--- src/rtl/id_ex_alu_issue_pkg.sv ---
// Shared constants for the ID/EX issue stage and the ALU: op codes, ALUOp classes,
// R/I-format opcodes and the zero-register index.
package id_ex_alu_issue_pkg;

   localparam logic [3:0] ALU_AND   = 4'b0000;
   localparam logic [3:0] ALU_OR    = 4'b0001;
   localparam logic [3:0] ALU_ADD   = 4'b0010;
   localparam logic [3:0] ALU_SUB   = 4'b0110;
   localparam logic [3:0] ALU_PASSB = 4'b0111;
   localparam logic [3:0] ALU_NOR   = 4'b1100;
   localparam logic [3:0] ALU_DFLT  = 4'b1111;

   typedef enum logic [1:0] {
      AOP_LDST  = 2'b00,
      AOP_CBZ   = 2'b01,
      AOP_RTYPE = 2'b10,
      AOP_ITYPE = 2'b11
   } alu_class_e;

   localparam logic [10:0] OPC_ADD = 11'b10001011000;
   localparam logic [10:0] OPC_SUB = 11'b11001011000;
   localparam logic [10:0] OPC_AND = 11'b10001010000;
   localparam logic [10:0] OPC_ORR = 11'b10101010000;

   // I-format opcodes are 10 bits wide; bit 0 of the 11-bit field belongs to the immediate.
   localparam logic [9:0] OPCI_ADDI = 10'b1001000100;
   localparam logic [9:0] OPCI_SUBI = 10'b1101000100;
   localparam logic [9:0] OPCI_ANDI = 10'b1001001000;
   localparam logic [9:0] OPCI_ORRI = 10'b1011001000;

   localparam int XZR_IDX = 31;

endpackage

--- src/rtl/id_ex_alu_issue_alu_ctrl_decode.sv ---
// ALU control decode: maps the ALUOp class and opcode field onto the ALU's 4-bit op code.
// Undecodable opcodes select the ALU default (pass A) and raise illegal_op.
module alu_ctrl_decode
   import id_ex_alu_issue_pkg::*;
(
   input  logic [1:0]  alu_op_ctrl,
   input  logic [10:0] opcode,
   output logic [3:0]  alu_op,
   output logic        illegal_op
);

   always_comb begin
      // NOTE: every output gets a default first, so no path through the cases infers a latch.
      alu_op     = ALU_DFLT;
      illegal_op = 1'b0;
      case (alu_class_e'(alu_op_ctrl))
         AOP_LDST: alu_op = ALU_ADD;
         AOP_CBZ:  alu_op = ALU_PASSB;
         AOP_RTYPE: begin
            case (opcode)
               OPC_ADD: alu_op = ALU_ADD;
               OPC_SUB: alu_op = ALU_SUB;
               OPC_AND: alu_op = ALU_AND;
               OPC_ORR: alu_op = ALU_OR;
               default: illegal_op = 1'b1;
            endcase
         end
         AOP_ITYPE: begin
            case (opcode[10:1])
               OPCI_ADDI: alu_op = ALU_ADD;
               OPCI_SUBI: alu_op = ALU_SUB;
               OPCI_ANDI: alu_op = ALU_AND;
               OPCI_ORRI: alu_op = ALU_OR;
               default:   illegal_op = 1'b1;
            endcase
         end
      endcase
   end

endmodule

--- src/rtl/id_ex_alu_issue.sv ---
// ID/EX issue stage: operand forwarding, ALUSrc mux and ALU control decode into a
// single valid/ready output register, with flush and a saturating stall counter.
module id_ex_alu_issue
   import id_ex_alu_issue_pkg::*;
#(
   parameter int WIDTH = 64,
   parameter int REGW  = 5,
   parameter int CNTW  = 32
) (
   input  logic             clk,
   input  logic             rst_n,
   input  logic             in_valid,
   output logic             in_ready,
   input  logic             flush,
   input  logic [1:0]       alu_op_ctrl,
   input  logic [10:0]      opcode,
   input  logic             alu_src,
   input  logic [REGW-1:0]  rn,
   input  logic [REGW-1:0]  rm,
   input  logic [REGW-1:0]  rd,
   input  logic [WIDTH-1:0] rn_val,
   input  logic [WIDTH-1:0] rm_val,
   input  logic [WIDTH-1:0] imm,
   input  logic             exm_wr,
   input  logic [REGW-1:0]  exm_rd,
   input  logic [WIDTH-1:0] exm_res,
   input  logic             mwb_wr,
   input  logic [REGW-1:0]  mwb_rd,
   input  logic [WIDTH-1:0] mwb_res,
   output logic             out_valid,
   input  logic             out_ready,
   output logic [WIDTH-1:0] alu_a,
   output logic [WIDTH-1:0] alu_b,
   output logic [3:0]       alu_op,
   output logic [REGW-1:0]  out_rd,
   output logic             illegal_op,
   output logic [CNTW-1:0]  stall_cnt
);

   localparam logic [REGW-1:0] XZR = REGW'(XZR_IDX);

   typedef struct packed {
      logic [WIDTH-1:0] a;
      logic [WIDTH-1:0] b;
      logic [3:0]       op;
      logic [REGW-1:0]  rd;
      logic             illegal;
   } issue_t;

   logic            valid_q, valid_d;
   issue_t          issue_q, issue_d;
   logic [CNTW-1:0] stall_cnt_q, stall_cnt_d;

   logic [3:0]       dec_op;
   logic             dec_illegal;
   logic [WIDTH-1:0] fwd_a, fwd_b;
   logic             capture;

   alu_ctrl_decode u_alu_ctrl_decode (
      .alu_op_ctrl (alu_op_ctrl),
      .opcode      (opcode),
      .alu_op      (dec_op),
      .illegal_op  (dec_illegal)
   );

   // EX/MEM is the younger producer, so it wins over MEM/WB; XZR never forwards.
   function automatic logic [WIDTH-1:0] forward(input logic [REGW-1:0]  src,
                                                input logic [WIDTH-1:0] rf_val);
      if (exm_wr && exm_rd == src && src != XZR)
         return exm_res;
      else if (mwb_wr && mwb_rd == src && src != XZR)
         return mwb_res;
      else
         return rf_val;
   endfunction

   always_comb begin
      fwd_a = forward(rn, rn_val);
      fwd_b = alu_src ? imm : forward(rm, rm_val);
   end

   assign in_ready = !valid_q || out_ready;
   assign capture  = in_valid && in_ready && !flush;

   always_comb begin
      valid_d     = valid_q;
      issue_d     = issue_q;
      stall_cnt_d = stall_cnt_q;

      if (flush)
         valid_d = 1'b0;
      else if (capture)
         valid_d = 1'b1;
      else if (out_ready)
         valid_d = 1'b0;

      if (capture) begin
         issue_d.a       = fwd_a;
         issue_d.b       = fwd_b;
         issue_d.op      = dec_op;
         issue_d.rd      = rd;
         issue_d.illegal = dec_illegal;
      end

      if (valid_q && !out_ready && !(&stall_cnt_q))
         stall_cnt_d = stall_cnt_q + 1'b1;
   end

   always_ff @(posedge clk or negedge rst_n) begin
      if (!rst_n) begin
         valid_q     <= 1'b0;
         issue_q     <= '0;
         stall_cnt_q <= '0;
      end else begin
         // NOTE: non-blocking assignments so every flop samples the pre-edge values.
         valid_q     <= valid_d;
         issue_q     <= issue_d;
         stall_cnt_q <= stall_cnt_d;
      end
   end

   assign out_valid  = valid_q;
   assign alu_a      = issue_q.a;
   assign alu_b      = issue_q.b;
   assign alu_op     = issue_q.op;
   assign out_rd     = issue_q.rd;
   assign illegal_op = issue_q.illegal;
   assign stall_cnt  = stall_cnt_q;

endmodule

--- config.mk ---
export PLATFORM = ihp-sg13g2
export DESIGN_NAME = id_ex_alu_issue
export DESIGN_NICKNAME = d
export VERILOG_FILES = /design/src/rtl/id_ex_alu_issue_pkg.sv /design/src/rtl/id_ex_alu_issue_alu_ctrl_decode.sv /design/src/rtl/id_ex_alu_issue.sv
export SDC_FILE = /design/constraint.sdc
export NUM_CORES = 1
export LEC_CHECK = 0
export BUFFER_PORTS_ARGS = -buffer_cell sg13g2_buf_2
export CORE_AREA = 20 20 196 234
export CTS_BUF_LIST = sg13g2_buf_4 sg13g2_buf_8
export DETAILED_ROUTE_END_ITERATION = 12
export DIE_AREA = 0 0 216 254
export GPL_TIMING_DRIVEN = 0
export PLACE_DENSITY = 0.87
export SETUP_SLACK_MARGIN = 0.05
export SLEW_MARGIN = 10
export SYNTH_ARGS = -nofsm -noshare
export SYNTH_HDL_FRONTEND = slang
export SYNTH_SLANG_ARGS = --single-unit
--- constraint.sdc ---
create_clock -name clk -period 1.8 [get_ports clk]
set_clock_uncertainty 0.1 [all_clocks]
set_input_delay 0.27 -clock clk [delete_from_list [all_inputs] [get_ports clk]]
set_output_delay 0.27 -clock clk [all_outputs]
set_load 0.02 [all_outputs]
======== Word level (Yosys, flattened, before mapping) ========
Cells that the tools add are included.
W data, S select, Z words.
operators by class
  multiplexer cells ....................... 14
  $add $sub $neg .......................... 1
  reductions and logical operators ........ 22
  equal/unequal tests ..................... 17
operators by type and width
  kind                     number
  $mux W64                 5
  $pmux W4 S4              3
  $eq A11 B11 Y1 const B   4
  $eq A10 B10 Y1 const B   4
  $add A32 B1 Y32 const B  1
  $reduce_and A32 Y1       1
  $eq A5 B5 Y1             4
  $logic_and A1 B1 Y1      12
  $ne A5 B5 Y1 const B     2
  $reduce_or A4 Y1         2
  $mux W1                  5
  $eq A2 B2 Y1 const B     2
  $logic_not A1 Y1         4
  $reduce_bool A3 Y1       1
  $eq A2 B1 Y1 const B     1
  $logic_not A2 Y1         1
  $pmux W1 S2              1
  $logic_or A1 B1 Y1       1
word-level totals
  word-level logic and storage cells ...... 61
  bits in registers ....................... 171
  output and inout port bits .............. 172

======== Longest topological paths before layout ========
Gate-level depths: netlist (run 1).
  word-level depth ........................ 6
  gate-level depth with buffers ........... 9
  gate-level depth less buffers ........... 6

======== Modules after synthesis ========
From an unflattened synthesis (run 1), not the netlist that was laid out.
unflattened totals
  cells, all modules ...................... 1098
  area, all modules ....................... 18261.3 um^2
modules (own cells, without submodules)
  module           cells an instance  area each (um^2)  sequential area each (um^2)  instances
  id_ex_alu_issue  1072               17985.5           8377.1                       1
  alu_ctrl_decode  26                 275.8             0.0                          1

======== Least setup slack after synthesis (run 1) ========
OpenSTA, ideal clock, no wires.
  kind .................................... register to register
  start ................................... register stall_cnt_q[0], in the netlist stall_cnt[0]
  end ..................................... register stall_cnt_q[19], in the netlist stall_cnt[19]
  cell stages (with the launch flop) ...... 8
  period minus slack after synthesis ...... 1464 ps
  slack ................................... 336 ps
  required time ........................... 1574 ps
  data arrival time ....................... 1238 ps
  path through ............................ dfrbpq_1 > and4_1 > buf_8 > nand4_1 > or2_2 > buf_1 > nor4_1 > xor2_1
between the ends
  word-level cells in the longest chain between the ends .. 3
  elaborated cells on any way between the ends .. 4
  classes of those cells .................. add/sub: 1; reduce/logical: 3
ends and longest elaborated chain
  element                                                                  line                    text
  from (decl)                                                              id_ex_alu_issue.sv:52   logic [CNTW-1:0] stall_cnt_q, stall_cnt_d;
  from (signal assigned)                                                   id_ex_alu_issue.sv:118  stall_cnt_q <= stall_cnt_d;
  parallel branches: the longest is 3 deep, another holds $add A32 B1 Y32  --
Parallel ways; which one is timed is not known.
A chain may end at the register's enable or synchronous reset.

======== Worst setup path in the final report (run 1) ========
  start ................................... input port rn[0]
  end ..................................... register issue_q, in the netlist alu_a[54]
between the ends
  word-level cells in the longest chain between the ends .. 5
  elaborated cells on any way between the ends .. 9
  classes of those cells .................. eq/ne: 3; mux: 2; reduce/logical: 4
ends and longest elaborated chain
  element                           line                    text
  from (decl)                       id_ex_alu_issue.sv:18   input logic [REGW-1:0] rn,
  $eq A5 B5 Y1                      id_ex_alu_issue.sv:71   else if (mwb_wr && mwb_rd == src && src != XZR)
  $logic_and A1 B1 Y1 (2 in a row)  id_ex_alu_issue.sv:71
  $mux W64                          id_ex_alu_issue.sv:71
  $mux W64 *                        id_ex_alu_issue.sv:69   if (exm_wr && exm_rd == src && src != XZR)
  to (signal assigned)              id_ex_alu_issue.sv:117  issue_q <= issue_d;
  to (decl)                         id_ex_alu_issue.sv:51   issue_t issue_q, issue_d;
Every way passes the cells marked *; elsewhere a longest branch is shown, timed or not.

==> results of run 1 <==
-- flip-flops by register name, indices dropped and copies added, names as in the netlist --
register   flops
alu_b         64
out_rd         5
alu_op         4
alu_a         64
stall_cnt     32
out_valid      1
-- per-stage QoR --
stage               hold slack [ps]  power [mW]  area, um^2  util (%)  worst slack [ps]
CTS                           39.05       11.18       25350     69.42             7.767
global route                  35.35       11.55       25540     69.92             7.428
detailed placement            182.3       7.985       23890     65.41            -764.3
floorplan                     222.6       6.881       18280         -             336.5
finish                        52.40       11.24       25540     69.92             61.55
global placement              173.7       7.889       23150     63.38            -876.8
-- routing by layer --
| metal | GRT usage, % | share of wire (%) | up-vias |
|---|---|---|---|
| Metal5 | 0 | 0.033 | - |
| Metal4 | 1.172 | 8.4 | 8 |
| Metal3 | 24.97 | 44 | 791 |
| Metal2 | 40.32 | 47 | 5745 |
| Metal1 | - | - | 5425 |
-- worst max-delay path, cell delays in order --
cell	delay (ps)
buf_2	80
and4_1	130
o21ai_1	110
and4_1	170
buf_2	110
buf_2	180
buf_2	180
buf_4	190
mux2_1	210
o21ai_1	150
-- cell families after synthesis --
| family | Yosys count |
|---|---|
| AOI/OAI and AO/OA | 277 |
| DFF | 170 |
| buffers and inverters | 295 |
| muxes | 137 |
| and+or+nand+nor | 183 |
| xor gates and xnor gates | 41 |
-- power by group through the flow --
stage	clock network, mW	logic, mW	registers [mW]
after CTS	3.19	2.00	5.99
after floorplan	0	0.591	6.29
after global routing	3.36	2.15	6.03
final	3.21	2.03	6.00
after detailed placement	0	1.97	6.01
after global placement	0	1.86	6.03
-- cell usage in the layout, fill, tap and decap left out, drive strengths merged, types with 13 or more instances in the layout --
| cell type | n |
|---|---|
| nand4 | 19 |
| a22oi | 68 |
| buf | 780 |
| xnor2 | 24 |
| and3 | 65 |
| and4 | 18 |
| a221oi | 67 |
| nand3 | 13 |
| xor2 | 17 |
| o21ai | 136 |
| mux2 | 137 |
| nand2 | 19 |
| inv | 218 |
| dfrbpq | 170 |
-- final cells by class --
cell class | count | area share, %
clock inverter | 10 | 0.2131
inverter | 208 | 4.455
timing repair buffer | 645 | 23.35
multi-input combinational | 638 | 31.86
sequential | 170 | 32.61
buffer | 87 | 2.977
clock buffer | 49 | 4.526
-- path summary, 6_finish.rpt --
kind	to
setup / recovery	alu_a[54]
hold / removal	out_valid
setup reg to reg	stall_cnt[5]
hold reg to reg	alu_op[1]
max in group asynchronous	alu_a[38]
min in group asynchronous	alu_b[8]
-- timing repair --
| action | CTS | global route |
|---|---|---|
| setup endpoints to repair | 131 | 116 |
| pin swaps | 1 | 4 |
| setup buffers | 0 | 5 |
| cloned | 0 | 0 |
| hold buffers | 1 | 0 |
| gates resized for setup | 69 | 34 |
| endpoints found under the hold margin | 1 | 0 |
==> results.cfg, run 1 <==
[layout]
n_antenna_cell = 0
drive_gt1_share_pct = 37.13
final_nets = 2165
multi_input_area_um2 = 8138
fillers = 1629
seqCellArea_um2 = 8328
stdcell_count = 1807
area_growth_pct = 39.72

[sta]
rsz0062_at_grt = yes
timing.final.crit_share_pct = 96.58
totalNegativeSetupSlack_ps = 0
period_minus_slack_ps = 1738
slew_viol_final = 0
fanout_violations = 1
hold_viol_final = 0
tightest_slew_ps = 320.5
maxSlewHeadroom_pct = 87.22
setup_viol = 0
fmax_mhz = 575.2

[yosys]
synth_comb_area_leader = compound AO/OA/AOI/OAI gates
syn_nets = 1469
synth_common_cells = inv_1, dfrbpq_1, mux2_1
synth_compound_area_share_pct = 16.45
yosysMostFrequentCell = inv_1
synth.cell_area_um2 = 18280
seq_area_frac_synth_pct = 45.57
muxShareOfSynthArea_pct = 13.60
synth_seq_cells = 170
ys_types = 31
synth.area.top_cells = dfrbpq_1, mux2_1, o21ai_1
syn_inst = 1103
synth-simple-area-share_pct = 11.13
syn_avg_cell_area_um2 = 16.57
synth_xor_area_share_pct = 3.256
ys.flop_type = dfrbpq_1
ys_warn_count = 1
yosysTopAreaCellShare_pct = 45.57
yosysTopAreaCell = dfrbpq_1

[power]
clockPowerShare_pct = 28.6
combPwrFrac_pct = 18.1
seq_power_share_pct = 53.3
power_leakage_nw = 899.7
vdd_drop_max_mv = 3.681
p_sw_share_pct = 22.80
p_sw_mw = 2.564
p_int_mw = 8.679
power.density_nw_per_um2 = 440.3

[clocking]
clk_latency_ps = 310
clockBufferDepth = 3
cts-htree-levels = 5
cts_sinks = 170
path_clk_slew_ps = 30
numCtsBuffers = 49
cts_tree = built
ctsRootBufferMaster = buf_8

[detailed_routing]
drtPass1Iterations = 4
metal4_length_um = 5870
metal2Wirelength_um = 33040
wl_um = 69600
routed-wl-metal3_um = 30670
drt_iter0_drc = 908
drc = 0
vias = 11970
antenna_left = 0
wl_per_cell_um = 38.51
via_per_inst = 6.624

[worst_hold_path]
hp-class = in -> reg
hold_path.startpoint = in_valid
holdPathStages = 3

[global_routing]
grt_util_all_layers_pct = 16.14
antenna_found_initial = 0
grt_pass1_wl_um = 97010
grt_max_degree = 17
grt_pass1_vias = 11420
overflow = 0

[placement]
port_buffers = 537
gp_congestion = 0.6838
post-dp-hpwl_um = 57520
placedCellCount = 1742

[floorplan]
ios = 538
core.rowCount = 55
start_util_pct = 50.04
core_area_um2 = 36520
die-area_um2 = 54860
die_h_um = 254
tap-cell-count = 0
die_w_um = 216

[worst_setup_path]
reg2reg_slack_ps = 90
critPathMaxFanout = 8
r2r-start = stall_cnt[26]
worstPathRequired_ps = 1850
worstSetupPathType = in -> reg
critPathArrivalTime_ps = 1790
setup.worst_path.end_class = flop
worst-r2r-cell-count = 9
critPathLaunch = rn[0]
start_kind = primary input

[flow_run]
drv_cap = 0

[run_status]
violations = fanout limit
outcome = complete, but fails checks
Power figures use the tool's default switching activity.
==> inputs of run 2 (changes only) <==
--- a/config.mk
+++ b/config.mk
@@ -7,10 +7,10 @@
 export LEC_CHECK = 0
 export BUFFER_PORTS_ARGS = -buffer_cell sg13g2_buf_2
-export CORE_AREA = 20 20 196 234
+export CORE_AREA = 20 20 191 228
 export CTS_BUF_LIST = sg13g2_buf_4 sg13g2_buf_8
 export DETAILED_ROUTE_END_ITERATION = 12
-export DIE_AREA = 0 0 216 254
+export DIE_AREA = 0 0 211 248
 export GPL_TIMING_DRIVEN = 0
-export PLACE_DENSITY = 0.87
+export PLACE_DENSITY = 0.91
 export SETUP_SLACK_MARGIN = 0.05
 export SLEW_MARGIN = 10
==> constraint.sdc (replaced) <==
create_clock -name clk -period 2.2 [get_ports clk]
set_clock_uncertainty 0.1 [all_clocks]
set_input_delay 0.22 -clock clk [delete_from_list [all_inputs] [get_ports clk]]
set_output_delay 0.22 -clock clk [all_outputs]
set_load 0.02 [all_outputs]
==> run 2 against run 1 <==
Effect of this change:
- the run still ends with fanout limit unresolved
- flip-flop and latch count stayed put
- sequential share of layout area grew 0.19 points
- via count is 1.5% higher
- clock power down 18%
- first-iteration DRC count increased by 38%
- register-to-register slack improved by 90 ps
- global-route usage rose by 0.80 points
- die area decreased by 4.6%
- non-clock buffer count grew 10
- hold slack got worse by 32 ps
==> results.cfg, run 2 (synthesized netlist as in run 1, its figures left out) <==
[sta]
period_minus_slack_ps = 2018
fmax_mhz = 495.6
tightest_slew_ps = 357.6
slew_viol_final = 0
maxSlewHeadroom_pct = 85.74
timing.final.crit_share_pct = 91.72
setup_viol = 0
hold_viol_final = 0
totalNegativeSetupSlack_ps = 0
fanout_violations = 1
holdWs_ps = 19.92
fin_ws_ps = 182.2
rsz0062_at_grt = no

[clocking]
ctsRootBufferMaster = buf_8
cts_sinks = 170
path_clk_slew_ps = 30
clockBufferDepth = 3
clk_latency_ps = 310
cts_setup_buffers = 0
cts-htree-levels = 5
cts_tree = built
numCtsBuffers = 49

[power]
power.density_nw_per_um2 = 362.3
clockPowerShare_pct = 28.5
p_sw_share_pct = 22.86
p_int_mw = 7.095
vdd_drop_max_mv = 6.879
seq_power_share_pct = 53.4
power_leakage_nw = 806.0
combPwrFrac_pct = 18.1
p_sw_mw = 2.103

[floorplan]
die_w_um = 211
tap-cell-count = 0
die_h_um = 248
core.rowCount = 54
ios = 538
start_util_pct = 52.55
core_area_um2 = 34780
die-area_um2 = 52330

[worst_setup_path]
critPathMaxFanout = 8
worstSetupPathType = reg -> reg
critPathArrivalTime_ps = 2070
start_kind = flop
worstPathRequired_ps = 2250
setup.worst_path.end_class = flop

[global_routing]
antenna_found_initial = 0
overflow = 0
grt_max_degree = 17
grt_util_all_layers_pct = 16.95
grt_pass1_vias = 11650
grt_pass1_wl_um = 96810

[layout]
area_growth_pct = 38.89
final_cell_mix = buf_2, inv_1, dfrbpq_1, buf_1, mux2_1
final_nets = 2175
fin_area_um2 = 25390
n_antenna_cell = 0
final_common_cell = buf_2
fin_util_pct = 72.99
fillers = 1451
drive_gt1_share_pct = 34.01

[run_status]
violations = fanout limit
outcome = complete, but fails checks

[worst_hold_path]
hp-class = in -> reg

[placement]
dpl_cell_area_um2 = 23900
pre_cts_slack_ps = -228.4
port_buffers = 537
post-dp-hpwl_um = 56710
gp_congestion = 0.6629

[detailed_routing]
antenna_left = 0
via_per_inst = 6.688
drt_iter0_drc = 1252
wl_um = 69570
drc = 0
vias = 12150
wl_per_cell_um = 38.29
drtPass1Iterations = 5

[flow_run]
drv_cap = 0
-- run 2: changes by cell type in the layout (fill, tap and decap cells not counted), moves of 11 or more --
cell           change
buf_8             -11
buf_1             +47
buf_2             -24
dlygate4sd3_1     +14
buf_4             -16
-- run 2: stage by stage --
step / cells / total power [mW]
3_3_place_gp: 1640 / 6.447
2_1_floorplan: 1103 / 5.630
3_5_place_dp: 1743 / 6.534
4_1_cts: 1812 / 9.136
5_1_grt: 1817 / 9.442
6_report: 1817 / 9.199
-- run 2: layer usage --
layer	vias up	wire length, um	track usage, %	share of wire (%)
Metal5	-	139	0.07289	0.20
Metal2	5745	33800	43.15	49
Metal4	18	6360	1.632	9.1
Metal1	5455	-	-	-
Metal3	935	29270	25.17	42
-- run 2: repair_timing --
action,in CTS,in global routing
endpoints found under the setup margin,43,81
gates resized for setup,6,8
hold endpoints to repair,9,5
hold buffers,10,5
-- run 2: worst max-delay path, stage by stage, from the launching register on --
cell	delay (ps)
dfrbpq_1	170
nor2b_1	70
buf_4	70
buf_2	110
nor2_1	70
buf_2	190
and4_1	200
buf_2	110
buf_2	160
buf_1	140
buf_1	230
a22oi_1	110
o21ai_1	90
-- run 2: power by group through the flow --
stage / registers, mW / clock network [mW] / logic [mW]
after global placement: 4.93 / 0 / 1.52
after CTS: 4.90 / 2.60 / 1.63
after floorplan: 5.15 / 0 / 0.484
final: 4.91 / 2.63 / 1.66
after detailed placement: 4.92 / 0 / 1.61
after global routing: 4.94 / 2.75 / 1.76
-- run 2: area by class of cell --
type | instances | area (um^2) | share of cell area, %
buffer | 87 | 693.1 | 2.730
multi-input combinational | 638 | 8130 | 32.03
clock inverter | 10 | 54.43 | 0.2144
timing repair buffer | 655 | 5891 | 23.21
clock buffer | 49 | 1156 | 4.553
inverter | 208 | 1134 | 4.467
sequential | 170 | 8328 | 32.80
-- run 2: final timing paths --
check	to	depth (start not counted)	slack, ps	startpoint
min in group asynchronous	alu_b[9]	3	380	rst_n
setup / recovery	alu_a[52]	12	180	out_valid
setup reg to reg	alu_a[52]	12	180	out_valid
hold / removal	alu_a[8]	3	20	exm_res[8]
max in group asynchronous	alu_a[31]	6	710	rst_n
hold reg to reg	alu_op[1]	2	190	alu_op[1]
==> inputs of run 3 (changes only) <==
Settings changed: ABC_CLOCK_PERIOD_IN_PS from default to 2200, CORE_AREA 20 20 191 228 to 20 20 217 201, DIE_AREA 0 0 211 248 to 0 0 237 221.
==> run 3 against run 2 <==
Effect of this change:
- the run still ends with fanout limit unresolved
- largest power group unchanged
- cell count down 0.28%
- sequential share of layout area grew 0.13 points
- combinational power barely moved
- clock power about the same
- sequential power about the same
- flip-flop and latch count is the same
- die area about the same
- hold slack better by 5.2 ps
==> results.cfg, run 3 (synthesized netlist as in run 1, its figures left out) <==
[run_status]
outcome = complete, but fails checks
violations = fanout limit

[power]
power_leakage_nw = 809.1
power.density_nw_per_um2 = 364.0
power_mw = 9.205
vdd_drop_max_mv = 12.35

[worst_setup_path]
r2r-start = out_valid
crit_chain = dlygate4sd3_1 -> buf_2 -> nand2b_1 -> nor2_1 -> buf_2 -> and4_1 -> buf_2 -> buf_2 -> buf_1 -> buf_1 -> a22oi_1 -> o21ai_1
slowest_delay_ps = 370
worstPathRequired_ps = 2260
crit_end = alu_a[38]
critPathLaunch = flush
start_kind = primary input
crit_slowest_cell = dlygate4sd3_1
worst-r2r-cell-count = 12
critPathArrivalTime_ps = 2100
critPathMaxFanout = 8
reg2reg_slack_ps = 190
r2r-end = alu_a[38]
worstSetupPathType = in -> reg
path_common_cell = buf_2
setup.worst_path.end_class = flop

[detailed_routing]
via_per_inst = 6.619
drc = 0
wl_um = 69350
drtPass1Iterations = 5
wl_per_cell_um = 38.27
routed-wl-metal3_um = 31590
metal4_length_um = 6064
antenna_left = 0
metal2Wirelength_um = 31570
vias = 11990
drt_iter0_drc = 995

[floorplan]
start_util_pct = 52.28
core.rowCount = 47
die_h_um = 221
ios = 538
die_w_um = 237
tap-cell-count = 0
die-area_um2 = 52380
core_area_um2 = 34960

[clocking]
cts_tree = built
numCtsBuffers = 49
ctsRootBufferMaster = buf_8
clockBufferDepth = 3
path_clk_slew_ps = 30
cts_sinks = 170
clk_latency_ps = 310
cts-htree-levels = 5
cts_setup_buffers = 0

[placement]
port_buffers = 537
gp_congestion = 0.6505
post-dp-hpwl_um = 56660
placedCellCount = 1744

[global_routing]
overflow = 0
grt_max_degree = 17
grt_pass1_vias = 11780
grt_util_all_layers_pct = 16.81
grt_pass1_wl_um = 96830
antenna_found_initial = 0

[layout]
final_cell_mix = buf_2, inv_1, dfrbpq_1, buf_1, mux2_1
seqCellArea_um2 = 8328
area_growth_pct = 38.36
multi_input_area_um2 = 8130
n_antenna_cell = 0
final_common_cell = buf_2
fin_util_pct = 72.33
fillers = 1535
final_nets = 2170
stdcell_count = 1812
drive_gt1_share_pct = 34.05

[sta]
tightest_slew_ps = 334.0
hold_viol_final = 0
slew_viol_final = 0
timing.final.crit_share_pct = 92.39
fanout_violations = 1
setup_viol = 0
period_minus_slack_ps = 2033
fmax_mhz = 492.0
totalNegativeSetupSlack_ps = 0
maxSlewHeadroom_pct = 86.68
rsz0062_at_grt = no

[flow_run]
drv_cap = 0

[worst_hold_path]
hold_path.startpoint = exm_res[34]
hp-class = in -> reg
-- run 3: changes by cell type in the layout (fill, tap and decap cells not counted), sizes merged --
cell	delta
buf	+1
dlygate4sd3	-6
-- run 3: what timing repair did --
action                                  4_1_cts  5_1_grt
endpoints found under the setup margin       38       70
hold buffers                                  8        1
endpoints found under the hold margin         7        1
gates cloned                                  0        0
gates resized for setup                       4        8
-- run 3: worst min-delay path by stage --
stage / to / cells past startpoint
final: alu_a[34] / 3
after global routing: alu_a[23] / 3
after CTS: alu_a[11] / 3
after detailed placement: stall_cnt[10] / 1
after global placement: alu_op[1] / 2
after floorplan: out_valid / 1
-- run 3: metal layers --
layer / up-vias / part of all wire (%) / global-route usage (%)
Metal5: - / 0.18 / 0.06699
Metal4: 22 / 8.7 / 1.809
Metal3: 813 / 46 / 27.30
Metal2: 5733 / 46 / 39.43
Metal1: 5426 / - / -
-- run 3: final cells by class --
type                            instances  area share, %
Multi-Input combinational cell        638          32.15
Inverter                              208          4.484
Sequential cell                       170          32.93
Clock inverter                         10         0.2152
Clock buffer                           49          4.570
Timing Repair Buffer                  650          22.91
Buffer                                 87          2.741
-- run 3: critical path, delay by kind of cell --
family	cells	cell delay [ps]
buffers and inverters	7	1290
AND/OR/NAND/NOR	3	380
AO/OA/AOI/OAI	2	210
-- run 3: power breakdown --
group,switching (mW),total [mW],internal [mW]
Combinational,0.934,1.66,0.724
Sequential,0.189,4.91,4.72
Clock,0.992,2.64,1.64
-- run 3: stage by stage --
step	setup slack, ps	hold slack, ps	instance area (um^2)
floorplan	736.5	172.7	18280
global placement	-468.5	175.2	23150
detailed placement	-185.3	188.8	23900
CTS	45.20	1.343	25260
global route	54.68	0.9360	25290
finish	167.4	25.11	25290
